$ cat config.mk
export PLATFORM = asap7
export DESIGN_NAME = hub75_scan_sched
export DESIGN_NICKNAME = d
export VERILOG_FILES = /design/src/rtl/hub75_pkg.sv /design/src/rtl/hub75_plane_timer.sv /design/src/rtl/hub75_scan_sched.sv
export SDC_FILE = /design/constraint.sdc
export NUM_CORES = 1
export LEC_CHECK = 0
export BUFFER_PORTS_ARGS = -buffer_cell BUFx4_ASAP7_75t_R
export CAP_MARGIN = 0
export CELL_PAD_IN_SITES_DETAIL_PLACEMENT = 1
export CELL_PAD_IN_SITES_GLOBAL_PLACEMENT = 1
export CORE_MARGIN = 0.75
export CORE_UTILIZATION = 40
export CORNER = BC
export DETAILED_ROUTE_END_ITERATION = 10
export PLACE_DENSITY = 0.76
export SYNTH_ARGS = -nofsm -noshare
export SYNTH_HDL_FRONTEND = slang
export SYNTH_SLANG_ARGS = --single-unit
export TNS_END_PERCENT = 30
$ cat constraint.sdc
# times in ps, capacitances in fF
create_clock -name clk -period 240 [get_ports clk]
set_input_delay 24 -clock clk [delete_from_list [all_inputs] [get_ports clk]]
set_output_delay 24 -clock clk [all_outputs]
set_load 0.5 [all_outputs]
$ cat src/rtl/hub75_pkg.sv
// Shared definitions for the HUB75 scan path: one-hot display states and
// the elaboration-time helpers that size the plane timer.
package hub75_pkg;

    typedef enum logic [5:0] {
        S_IDLE    = 6'b000001,
        S_WAIT    = 6'b000010,
        S_BLANK   = 6'b000100,
        S_LATCH   = 6'b001000,
        S_UNBLANK = 6'b010000,
        S_DISPLAY = 6'b100000
    } state_t;

    function automatic int clog2(input int value);
        int result;
        result = 0;
        while ((1 << result) < value) result++;
        return result;
    endfunction

    // Wide enough to hold the longest plane weight without truncation.
    function automatic int timer_width(input int base_cycles, input int planes);
        return clog2(base_cycles << (planes - 1)) + 1;
    endfunction

endpackage

$ cat src/rtl/hub75_plane_timer.sv
// Loadable down-counter for the display time of one bit plane; saturates
// at zero and flags it.
module hub75_plane_timer
    import hub75_pkg::*;
#(
    parameter int WIDTH = 12
) (
    input  logic             clk,
    input  logic             reset,
    input  logic             load,
    input  logic [WIDTH-1:0] value,
    input  logic             dec,
    output logic             zero
);

    logic [WIDTH-1:0] count;

    always_ff @(posedge clk) begin
        if (reset) begin
            count <= '0;
        end else if (load) begin
            count <= value;
        end else if (dec && count != '0) begin
            count <= count - WIDTH'(1);
        end
    end

    assign zero = (count == '0);

endmodule

$ cat src/rtl/hub75_scan_sched.sv
// Row/bit-plane scheduler: issues one shift per slot and runs the
// blank/latch/display sequence, overlapping the next shift with display.
module hub75_scan_sched
    import hub75_pkg::*;
#(
    parameter int COLS        = 32,
    parameter int ROWS        = 32,
    parameter int ROWBITS     = 5,
    parameter int PLANES      = 8,
    parameter int PLANEBITS   = 3,
    parameter int BASE_CYCLES = 16
) (
    input  logic                 clk,
    input  logic                 reset,
    input  logic                 enable,
    output logic                 shift_valid,
    input  logic                 shift_ready,
    output logic [ROWBITS-1:0]   shift_row,
    output logic [PLANEBITS-1:0] shift_plane,
    input  logic                 shift_done,
    output logic [ROWBITS-1:0]   led_addr,
    output logic                 led_blank,
    output logic                 led_latch,
    output logic                 frame_start,
    output logic                 busy
);

    localparam int TW = timer_width(BASE_CYCLES, PLANES);
    localparam logic [ROWBITS-1:0]   LAST_ROW   = ROWBITS'(ROWS - 1);
    localparam logic [PLANEBITS-1:0] LAST_PLANE = PLANEBITS'(PLANES - 1);

    if (COLS < 1 || ROWS > (1 << ROWBITS) || PLANES > (1 << PLANEBITS)) begin : g_param_check
        $error("hub75_scan_sched: inconsistent parameters");
    end

    state_t                state, state_next;
    logic                  inflight, staged, stopped;
    logic [ROWBITS-1:0]    held_row;
    logic [PLANEBITS-1:0]  held_plane;
    logic                  accept, done_ok, done_now, want_issue, at_origin;
    logic                  timer_zero;
    logic [TW-1:0]         timer_value;

    // valid/ready: the command (shift_row, shift_plane) is held stable while
    // shift_valid is high and is consumed on the cycle both are high.
    assign accept     = shift_valid && shift_ready;
    assign done_ok    = shift_done && inflight;
    assign done_now   = staged || done_ok;
    assign at_origin  = (shift_row == '0) && (shift_plane == '0);
    // LATCH frees the staging slot, so the next command can go out right after.
    assign want_issue = busy && !stopped && !inflight && !shift_valid
                        && !(staged && state != S_LATCH);

    assign busy        = (state != S_IDLE);
    assign led_blank   = (state != S_DISPLAY);
    assign led_latch   = (state == S_LATCH);
    assign frame_start = accept && at_origin;

    always_ff @(posedge clk) begin
        if (reset) begin
            shift_valid <= 1'b0;
            shift_row   <= '0;
            shift_plane <= '0;
            inflight    <= 1'b0;
            staged      <= 1'b0;
            stopped     <= 1'b0;
            held_row    <= '0;
            held_plane  <= '0;
        end else begin
            if (want_issue) begin
                if (at_origin && !enable) stopped <= 1'b1;
                else                      shift_valid <= 1'b1;
            end
            if (accept) begin
                shift_valid <= 1'b0;
                inflight    <= 1'b1;
                held_row    <= shift_row;
                held_plane  <= shift_plane;
                if (shift_plane == LAST_PLANE) begin
                    shift_plane <= '0;
                    shift_row   <= (shift_row == LAST_ROW) ? '0 : shift_row + ROWBITS'(1);
                end else begin
                    shift_plane <= shift_plane + PLANEBITS'(1);
                end
            end
            if (done_ok) begin
                inflight <= 1'b0;
                staged   <= 1'b1;
            end
            if (state == S_LATCH) staged  <= 1'b0;
            if (state == S_IDLE)  stopped <= 1'b0;
        end
    end

    always_ff @(posedge clk) begin
        if (reset) begin
            state    <= S_IDLE;
            led_addr <= '0;
        end else begin
            state <= state_next;
            if (state == S_LATCH) led_addr <= held_row;
        end
    end

    always_comb begin
        state_next = state;
        case (state)
            S_IDLE:    if (enable) state_next = S_WAIT;
            S_WAIT: begin
                if (done_now) state_next = S_BLANK;
                else if (stopped && !inflight && !shift_valid) state_next = S_IDLE;
            end
            S_BLANK:   state_next = S_LATCH;
            S_LATCH:   state_next = S_UNBLANK;
            S_UNBLANK: state_next = S_DISPLAY;
            S_DISPLAY: begin
                if (timer_zero) begin
                    if (done_now) state_next = S_BLANK;
                    else if (!inflight && !shift_valid) state_next = S_IDLE;
                end
            end
            default:   state_next = S_IDLE;
        endcase
    end

    // The timer holds cycles remaining after the current one, so loading
    // weight-1 gives exactly 'weight' unblanked cycles.
    assign timer_value = (TW'(BASE_CYCLES) << held_plane) - TW'(1);

    hub75_plane_timer #(
        .WIDTH (TW)
    ) u_timer (
        .clk   (clk),
        .reset (reset),
        .load  (state == S_UNBLANK),
        .value (timer_value),
        .dec   (state == S_DISPLAY),
        .zero  (timer_zero)
    );

endmodule
==> flow_metrics.env, run 1 <==
export IMPL_status="finished, final reports clean"
export IMPL_p_sw_frac=0.2489
export IMPL_portBuffers=22
export IMPL_num_rows=32
export IMPL_syn_nets=240
export IMPL_drive_gt1_frac=0.3563
export IMPL_clkLatencyLatePin_ps=41
export IMPL_crit_required_ps=216
export IMPL_path_max_fanout=13
export IMPL_coreArea_um2=76.52
export IMPL_clk_path_buf_depth=2
export IMPL_relSlewSlack=0.7128
export IMPL_path_delay_family="buffers and inverters"
export IMPL_tns_ps=0
export IMPL_syn_cell_area_um2=31.43
export IMPL_leakagePower_nw=24.60
export IMPL_clkSinkCount=43
export IMPL_switchingPower_mw=0.1321
export IMPL_slew_violations=0
export IMPL_clkPwrFrac=0.352
export IMPL_ys_seq_area_frac=0.3989
export IMPL_ant_nets=0
export IMPL_finalHoldViolations=0
export IMPL_crit_buf_inv=4
export IMPL_tritoncts="built"
export IMPL_worst_pin_slew_ps=91.90
export IMPL_slowest_stage="DFFHQNx1"
export IMPL_pin_count=23
export IMPL_fmax_mhz=4327
export IMPL_grt_pass1_vias=2128
export IMPL_path_cells="BUFx3, NAND2x1, OR5x1, INVx1, BUFx6f, BUFx4"
export IMPL_period_share=0.9629
export IMPL_overflow=0
export IMPL_skew_ps=4.259
export IMPL_grt_max_degree=20
export IMPL_drt_wirelength_per_cell_um=1.754
export IMPL_nets=265
export IMPL_yosysUniqueCellTypes=33
export IMPL_htreeDepth=2
export IMPL_syn_avg_cell_area_um2=0.1338
export IMPL_die_w_um=10.36
export IMPL_cts_made_buffers=5
export IMPL_fin_crit_ps=231.1
export IMPL_die_h_um=10.36
export IMPL_hpwlAfterDp_um=424
export IMPL_cap_violations=0
export IMPL_drt_pass1_iter_count=3
export IMPL_power_density_nw_per_um2=14660
export IMPL_synth_warning_count=1
export IMPL_globalRouteTotalUtil=0.06775
export IMPL_root_buffer="BUFx2"
export IMPL_drc=0
export IMPL_syn_inst=235
export IMPL_max_stage_delay_ps=43
export IMPL_gp_congestion=0.5238
export IMPL_synth_seq_cells=43
export IMPL_finalSetupViolCount=0
export IMPL_intPower_mw=0.3987
export IMPL_vias=2130
export IMPL_routed_wl_um=570
export IMPL_start_kind="register"
export IMPL_dp_slack_ps=28.63
export IMPL_critical_path_arrival_ps=207
export IMPL_diodes=0
export IMPL_dieArea_um2=107.4
export IMPL_power_frac_comb=0.104
export IMPL_drt_iter0_drc=54
export IMPL_start_util=0.4108
export IMPL_via_per_inst=6.554
export IMPL_area_growth_pct=15.17
export IMPL_critPathKind="register to primary output"
export IMPL_pwr_share_seq=0.545
export IMPL_hold_path_class="primary input to register"
export IMPL_vdd_drop_max_uv=3526
export IMPL_finalWorstSetupSlack_ps=8.895
export IMPL_path_clk_slew_ps=32
export IMPL_grt_setup_unrepaired="false"
export IMPL_fillers=516
export IMPL_endpoint_kind="primary output"
export IMPL_grt_pass1_wl_um=968
-- cells in the mapped netlist --
| library cell | count | area share |
|---|---|---|
| AND4x1 | 13 | 0.042 |
| AND4x2 | 4 | 0.015 |
| INVx1 | 31 | 0.043 |
| BUFx3 | 3 | 0.0083 |
| AO32x1 | 3 | 0.011 |
| NOR3x1 | 2 | 0.010 |
| BUFx2 | 7 | 0.016 |
| OR3x1 | 6 | 0.017 |
| OAI21x1 | 3 | 0.011 |
| AOI21x1 | 4 | 0.015 |
| AOI221x1 | 1 | 0.0065 |
| OA21x2 | 9 | 0.029 |
| XNOR2x2 | 8 | 0.041 |
| DFFHQNx1 | 43 | 0.40 |
| BUFx6f | 1 | 0.0046 |
| AND2x4 | 1 | 0.0046 |
| OR5x1 | 3 | 0.011 |
| AND2x2 | 5 | 0.014 |
| OR2x2 | 1 | 0.0028 |
| AOI211x1 | 5 | 0.028 |
| INVx2 | 1 | 0.0019 |
| AND5x1 | 2 | 0.0074 |
| BUFx4f | 1 | 0.0037 |
| XOR2x2 | 3 | 0.015 |
| NAND3x2 | 1 | 0.0093 |
| NAND2x1 | 22 | 0.061 |
| AND3x1 | 14 | 0.039 |
| XNOR2x1 | 1 | 0.0056 |
| AO21x1 | 7 | 0.019 |
| XOR2x1 | 1 | 0.0056 |
| NOR2x1 | 4 | 0.011 |
| OA211x2 | 22 | 0.082 |
| OR4x1 | 3 | 0.0097 |
-- layout by cell type, fill, tap and decap left out --
master / instances
AOI221x1: 1
NAND3x2: 1
AOI211x1: 5
AND3x1: 14
NOR2x1: 4
OA21x2: 9
NAND2x1: 22
XNOR2x1: 1
INVx2: 1
DFFHQNx1: 43
BUFx3: 6
XNOR2x2: 8
AND2x4: 1
AOI21x1: 4
AO21x1: 7
OR4x1: 3
INVx1: 31
AND5x1: 2
BUFx6f: 1
OA211x2: 22
AND2x2: 5
OR3x1: 6
OR5x1: 3
XOR2x2: 3
AND4x2: 4
BUFx2: 6
XOR2x1: 1
OAI21x1: 3
AND4x1: 13
NOR3x1: 2
BUFx24: 1
INVx3: 2
OR2x2: 1
BUFx4: 22
AO32x1: 3
-- layer usage --
layer | part of all wire | GRT usage | routed length, µm
M7 | 0 | 0 | 0
M6 | 0 | 0 | 0
M5 | 0.026 | 0.01979 | 15
M4 | 0.044 | 0.01824 | 25
M3 | 0.48 | 0.1362 | 273
M2 | 0.45 | 0.1544 | 255
-- layout make-up --
class	instances	area, µm²	area share
clock buffers	6	0.8019	0.02215
clock inverters	2	0.1458	0.004027
flip-flops and latches	43	12.54	0.3464
inverters	32	1.414	0.03907
well taps	64	1.866	0.05155
repair buffers	30	2.989	0.08256
multi-input cells	148	16.45	0.4543
-- repair_timing --
action,in CTS,in global routing
resized for setup,0,2
endpoints found under the hold margin,4,0
hold buffers,1,0
setup buffers,0,1
endpoints found under the setup margin,0,1
-- kinds of logic after synthesis --
| logic type | Yosys count | share of synthesized area |
|---|---|---|
| buffers and inverters | 44 | 0.07792 |
| AND/OR/NAND/NOR | 81 | 0.2542 |
| flip-flops | 43 | 0.3989 |
| XOR/XNOR | 13 | 0.06725 |
| AO/OA/AOI/OAI | 54 | 0.2018 |
-- worst reg2reg max path: stages, from the launching register on --
cell	delay (ps)
DFFHQNx1	57
AND4x1	30
AND3x1	40
AOI21x1	29
OR3x1	26
OA211x2	25
-- power by group through the flow --
| stage | clock network (mW) | registers [mW] | logic (mW) |
|---|---|---|---|
| floorplan | 0 | 0.298 | 0.0433 |
| global placement | 0 | 0.300 | 0.0539 |
| detailed placement | 0 | 0.300 | 0.0541 |
| CTS | 0.189 | 0.289 | 0.0547 |
| global route | 0.196 | 0.290 | 0.0577 |
| finish | 0.187 | 0.289 | 0.0551 |
-- stage by stage --
stage	std cells	hold WS, ps	utilization	total power [mW]	cell area (µm²)
after CTS	324	9.874	0.4712	0.5325	36.06
after global placement	315	41.81	0.4579	0.3537	35.04
final	325	10.75	0.4731	0.5308	36.20
after floorplan	235	36.33	-	0.3417	31.43
after global routing	325	9.316	0.4731	0.5434	36.20
after detailed placement	315	42.47	0.4579	0.3540	35.04
-- state kept, by name, summed over array words and instances (netlist names) --
name           cells
shift_row          5
held_row           5
held_plane         3
state              6
shift_valid        1
inflight           1
led_addr           5
shift_plane        3
stopped            1
u_timer.count     12
staged             1
-- final timing paths --
kind	from	to	slack, ps	depth (start not counted)
worst max-delay path	state[1]	led_latch	9	6
worst min-delay path	reset	u_timer.count[5]	11	3
worst max register to register	state[0]	u_timer.count[8]	31	5
worst min register to register	u_timer.count[11]	u_timer.count[11]	43	2
(Power assumes the default switching activity.)
==> run 2: changes to the inputs <==
--- a/config.mk
+++ b/config.mk
@@ -12,8 +12,9 @@
 export CORE_MARGIN = 0.75
 export CORE_UTILIZATION = 40
 export CORNER = BC
+export CTS_BUF_LIST = BUFx16f_ASAP7_75t_R
 export DETAILED_ROUTE_END_ITERATION = 10
-export PLACE_DENSITY = 0.76
+export PLACE_DENSITY = 0.77
 export SYNTH_ARGS = -nofsm -noshare
 export SYNTH_HDL_FRONTEND = slang
 export SYNTH_SLANG_ARGS = --single-unit
==> run 2 against run 1 <==
Net effect: via count is 0.42% higher; global-route usage is essentially flat; sequential cell count is the same; first-iteration DRC count shrank 35%; largest cell class unchanged.
==> flow_metrics.env, run 2 (synthesis results as in run 1) <==
export IMPL_placed_area_um2=34.92
export IMPL_start_kind="register"
export IMPL_routed_wl_um=580
export IMPL_cts_resized=0
export IMPL_globalRouteTotalUtil=0.06775
export IMPL_clkLatencyLatePin_ps=34
export IMPL_vdd_drop_max_uv=6363
export IMPL_largest_reg_flops=12
export IMPL_period_share=0.9503
export IMPL_cap_violations=0
export IMPL_regArea_um2=12.54
export IMPL_grt_max_degree=23
export IMPL_root_buffer="BUFx16f"
export IMPL_whs_ps=8.969
export IMPL_path_clk_slew_ps=15
export IMPL_fmax_mhz=4385
export IMPL_critPathKind="register to primary output"
export IMPL_hold_path_class="primary input to register"
export IMPL_crit_required_ps=216
export IMPL_cts_setup_buffers=0
export IMPL_hpwlAfterDp_um=421
export IMPL_cts_hold_buffers_added=0
export IMPL_start_util=0.4108
export IMPL_drt_iter0_drc=35
export IMPL_multi_input_area_um2=16.45
export IMPL_path_max_fanout=13
export IMPL_top_regs="u_timer.count (12), state (6)"
export IMPL_place_inst=313
export IMPL_finalHoldViolations=0
export IMPL_status="finished, final reports clean"
export IMPL_leakagePower_nw=25.16
export IMPL_postLayoutCellArea_um2=36.68
export IMPL_coreArea_um2=76.52
export IMPL_skew_ps=4.890
export IMPL_overflow=0
export IMPL_fillers=485
export IMPL_worst_pin_slew_ps=99.37
export IMPL_ant_nets=0
export IMPL_fin_crit_ps=228.1
export IMPL_critical_path_arrival_ps=204
export IMPL_stdcell_count=321
export IMPL_pin_count=23
export IMPL_drt_pass1_iter_count=3
export IMPL_htreeDepth=2
export IMPL_clk_path_buf_depth=2
export IMPL_die_h_um=10.36
export IMPL_drt_wirelength_per_cell_um=1.807
export IMPL_via_per_inst=6.664
export IMPL_drive_gt1_frac=0.3424
export IMPL_diodes=0
export IMPL_portBuffers=22
export IMPL_layout_commonest_cell="DFFHQNx1"
export IMPL_clkSinkCount=43
export IMPL_power_density_nw_per_um2=17740
export IMPL_p_total_mw=0.6509
export IMPL_endpoint_kind="primary output"
export IMPL_grt_pass1_vias=2109
export IMPL_regMostFlops="u_timer.count"
export IMPL_slew_violations=0
export IMPL_area_growth_pct=16.70
export IMPL_grt_pass1_wl_um=955
export IMPL_num_rows=32
export IMPL_most_common_layout_cells="DFFHQNx1, INVx1, NAND2x1, OA211x2, BUFx4"
export IMPL_drc=0
export IMPL_finalSetupViolCount=0
export IMPL_tritoncts="built"
export IMPL_vias=2139
export IMPL_grt_setup_unrepaired="false"
export IMPL_relSlewSlack=0.6895
export IMPL_tns_ps=0
export IMPL_die_w_um=10.36
export IMPL_nets=261
export IMPL_cts_made_buffers=5
export IMPL_gp_congestion=0.5428
export IMPL_dieArea_um2=107.4
==> run 2: cell count changes in the layout (fill, tap and decap cells not counted), sizes merged <==
cell	change
BUF	-5
INV	+1
==> run 2: worst paths after layout <==
kind / startpoint / to / slack (ps) / cells past startpoint
worst min-delay path: reset / held_plane[0] / 9 / 2
worst max-delay path: state[1] / led_latch / 12 / 4
worst max register to register: state[0] / u_timer.count[8] / 33 / 5
worst min register to register: u_timer.count[11] / u_timer.count[11] / 42 / 2
==> run 2: report_power, final <==
group	internal (mW)	switching, mW
combinational	0.0282	0.0243
sequential	0.283	0.00973
clock	0.193	0.112
==> run 2: cell type report <==
class                      count  area share
inverter                      32     0.03855
tap                           64     0.05087
timing repair buffer          26     0.07234
clock buffer                   5     0.04372
clock inverter                 3    0.004372
sequential                    43      0.3418
multi-input combinational    148      0.4483
==> run 2: worst max-delay path, cell delays in order (launching register included) <==
cell	delay, ps
DFFHQNx1	51
NAND2x1	13
OR5x1	38
INVx1	36
BUFx4	31
==> run 2: through the flow <==
stage / utilization / setup slack (ps)
4_1_cts: 0.4794 / 11.28
5_1_grt: 0.4794 / 4.537
6_report: 0.4794 / 11.93
2_1_floorplan: - / 47.63
3_5_place_dp: 0.4564 / 28.12
3_3_place_gp: 0.4564 / 33.17
==> run 2: routing by layer <==
metal  vias to the layer above  wire length, µm  global-route usage
M3                          71              304              0.1445
M7                           -                0                   0
M2                        1185              237              0.1421
M4                          18               25             0.02047
M1                         865                -                   -
M5                           0               12             0.02018
M6                           0                0                   0
==> run 3: changes to the inputs <==
--- a/config.mk
+++ b/config.mk
@@ -5,6 +5,7 @@
 export SDC_FILE = /design/constraint.sdc
 export NUM_CORES = 1
 export LEC_CHECK = 0
+export ABC_AREA = 1
 export BUFFER_PORTS_ARGS = -buffer_cell BUFx4_ASAP7_75t_R
 export CAP_MARGIN = 0
 export CELL_PAD_IN_SITES_DETAIL_PLACEMENT = 1
==> run 3 against run 2 <==
Net effect: combinational power grew to 4.8 times the previous value; largest power group is now sequential cells; cell count grew 19%; power grew 46%; critical endpoint is now u_timer.count[5]; count of clock-buffer cells in the layout grew 1; synthesized cell count grew 21%; utilization grew 0.28 points; via count grew 9.6%.
==> flow_metrics.env, run 3 <==
export IMPL_synth_seq_cells=43
export IMPL_pin_count=23
export IMPL_syn_cell_area_um2=34.88
export IMPL_die_w_um=10.84
export IMPL_dieArea_um2=117.4
export IMPL_most_common_layout_cells="DFFHQNx1, NAND2x1, INVx1"
export IMPL_clkLatencyLatePin_ps=32
export IMPL_drt_wirelength_per_cell_um=1.643
export IMPL_top_regs="u_timer.count (12), state (6)"
export IMPL_synth_top_cells_by_area="DFFHQNx1, AOI21x1, NAND2x1"
export IMPL_num_rows=34
export IMPL_vdd_drop_max_uv=7090
export IMPL_path_common_cell="NOR2x2"
export IMPL_drive_gt1_frac=0.2204
export IMPL_start_kind="register"
export IMPL_finalSetupViolCount=0
export IMPL_worst_pin_slew_ps=80.87
export IMPL_synth_top_area_cell="DFFHQNx1"
export IMPL_routed_wl_um=626
export IMPL_synthTopCellsByCount="DFFHQNx1, NAND2x1, INVx1"
export IMPL_via_per_inst=6.155
export IMPL_layout_commonest_cell="DFFHQNx1"
export IMPL_tns_ps=0
export IMPL_grt_setup_unrepaired="false"
export IMPL_crit_required_ps=261
export IMPL_die_h_um=10.84
export IMPL_grt_pass1_vias=2296
export IMPL_ant_nets=0
export IMPL_status="finished, final reports clean"
export IMPL_cap_violations=0
export IMPL_period_share=0.8584
export IMPL_synth_top_area_frac=0.3595
export IMPL_clk_path_buf_depth=2
export IMPL_cts_setup_buffers=0
export IMPL_largest_reg_flops=12
export IMPL_wl_m3_um=318
export IMPL_cts_resized=0
export IMPL_root_buffer="BUFx16f"
export IMPL_syn_nets=289
export IMPL_overflow=0
export IMPL_hold_path_class="primary input to register"
export IMPL_power_density_nw_per_um2=23120
export IMPL_area_growth_pct=17.89
export IMPL_yosysUniqueCellTypes=25
export IMPL_nets=317
export IMPL_syn_avg_cell_area_um2=0.1228
export IMPL_drt_pass1_iter_count=2
export IMPL_hpwlAfterDp_um=493
export IMPL_leakagePower_nw=26.65
export IMPL_critPathKind="register to register"
export IMPL_clkSinkCount=43
export IMPL_grt_max_degree=27
export IMPL_vias=2345
export IMPL_path_max_fanout=8
export IMPL_critical_path_arrival_ps=227
export IMPL_ys_seq_area_frac=0.3595
export IMPL_coreArea_um2=85.26
export IMPL_portBuffers=22
export IMPL_relSlewSlack=0.7473
export IMPL_regMostFlops="u_timer.count"
export IMPL_final_core_util=0.4822
export IMPL_skew_ps=2.392
export IMPL_gp_congestion=0.5268
export IMPL_path_cells="NAND2x2, NOR2x2, AND2x4, AOI21x1, NOR2x2, AO21x1, NOR2x2"
export IMPL_ys_flop_type="DFFHQNx1"
export IMPL_drc=0
export IMPL_tritoncts="built"
export IMPL_finalHoldViolations=0
export IMPL_drt_iter0_drc=26
export IMPL_slowest_stage="DFFHQNx1"
export IMPL_max_stage_delay_ps=51
export IMPL_globalRouteTotalUtil=0.06831
export IMPL_htreeDepth=2
export IMPL_endpoint_kind="register"
export IMPL_cts_made_buffers=5
export IMPL_cts_hold_buffers_added=0
export IMPL_synthArstFlopShare=0
export IMPL_start_util=0.4090
export IMPL_synth_most_common_cell="DFFHQNx1"
export IMPL_diodes=0
export IMPL_fin_crit_ps=206.0
export IMPL_grt_pass1_wl_um=1055
export IMPL_slew_violations=0
export IMPL_fmax_mhz=4854
export IMPL_wl_m2_um=278
export IMPL_synth_warning_count=1
export IMPL_syn_inst=284
export IMPL_path_clk_slew_ps=9
export IMPL_m4_length_um=17
-- run 3: cell types whose count changed in the layout (fill, tap and decap cells not counted), sizes merged, moves of 4 or more --
cell    change
NOR2       +30
AOI21      +29
NAND2      +23
OA211      -20
AO21       +17
AND4       -13
OAI21      +10
XNOR2       -8
INV         +6
AOI211      -5
OR3         -5
XOR2        -4
-- run 3: final timing paths --
check,cells past startpoint,startpoint,slack [ps],end
setup reg to reg,7,u_timer.count[0],34,u_timer.count[5]
hold reg to reg,1,held_row[2],36,led_addr[2]
setup / recovery,7,u_timer.count[0],34,u_timer.count[5]
hold / removal,3,enable,16,shift_valid
-- run 3: worst max-delay path, delay by kind of cell, from the launching register on --
kind               cells  cell delay (ps)
and+or+nand+nor        5               88
DFF                    1               51
AOI/OAI and AO/OA      2               53
-- run 3: through the flow --
| step | setup WS (ps) | power, mW | cells | instance area (µm²) | hold WS [ps] |
|---|---|---|---|---|---|
| after floorplan | 44.46 | 0.5689 | 284 | 34.88 | 27.88 |
| after global placement | 35.04 | 0.6140 | 373 | 39.09 | 38.05 |
| after detailed placement | 31.93 | 0.6175 | 373 | 39.09 | 38.20 |
| after CTS | 35.49 | 0.9569 | 381 | 41.12 | 15.70 |
| after global routing | 27.60 | 0.9767 | 381 | 41.12 | 15.16 |
| final | 33.99 | 0.9507 | 381 | 41.12 | 16.34 |
-- run 3: layer usage --
layer  share of wire  vias up  GRT usage
M4             0.027       18    0.01472
M6                 0        0          0
M5             0.021        0    0.01985
M7                 0        -          0
M3              0.51       51     0.1415
M1                 -      981          -
M2              0.44     1295     0.1540
-- run 3: kinds of logic (layout without fill, tap and decap cells) --
group | Yosys count | after routing | share of synthesized area
compound gates | 84 | 84 | 0.2600
xor+xnor | 1 | 1 | 0.004599
buf+inv | 44 | 73 | 0.06020
flops | 43 | 43 | 0.3595
simple gates | 112 | 112 | 0.3156
-- run 3: cell type report --
type                       instances  area [µm²]
clock buffer                       6       1.925
clock inverter                     2      0.1021
fill                             572       44.15
inverter                          39       1.735
multi-input combinational        197       20.24
sequential                        43       12.54
tap                               68       1.983
timing repair buffer              26       2.595
-- run 3: where the power goes --
group          switching (mW)  internal [mW]
Combinational           0.145          0.108
Sequential             0.0335          0.322
Clock                   0.113          0.229
Total                   0.291          0.659
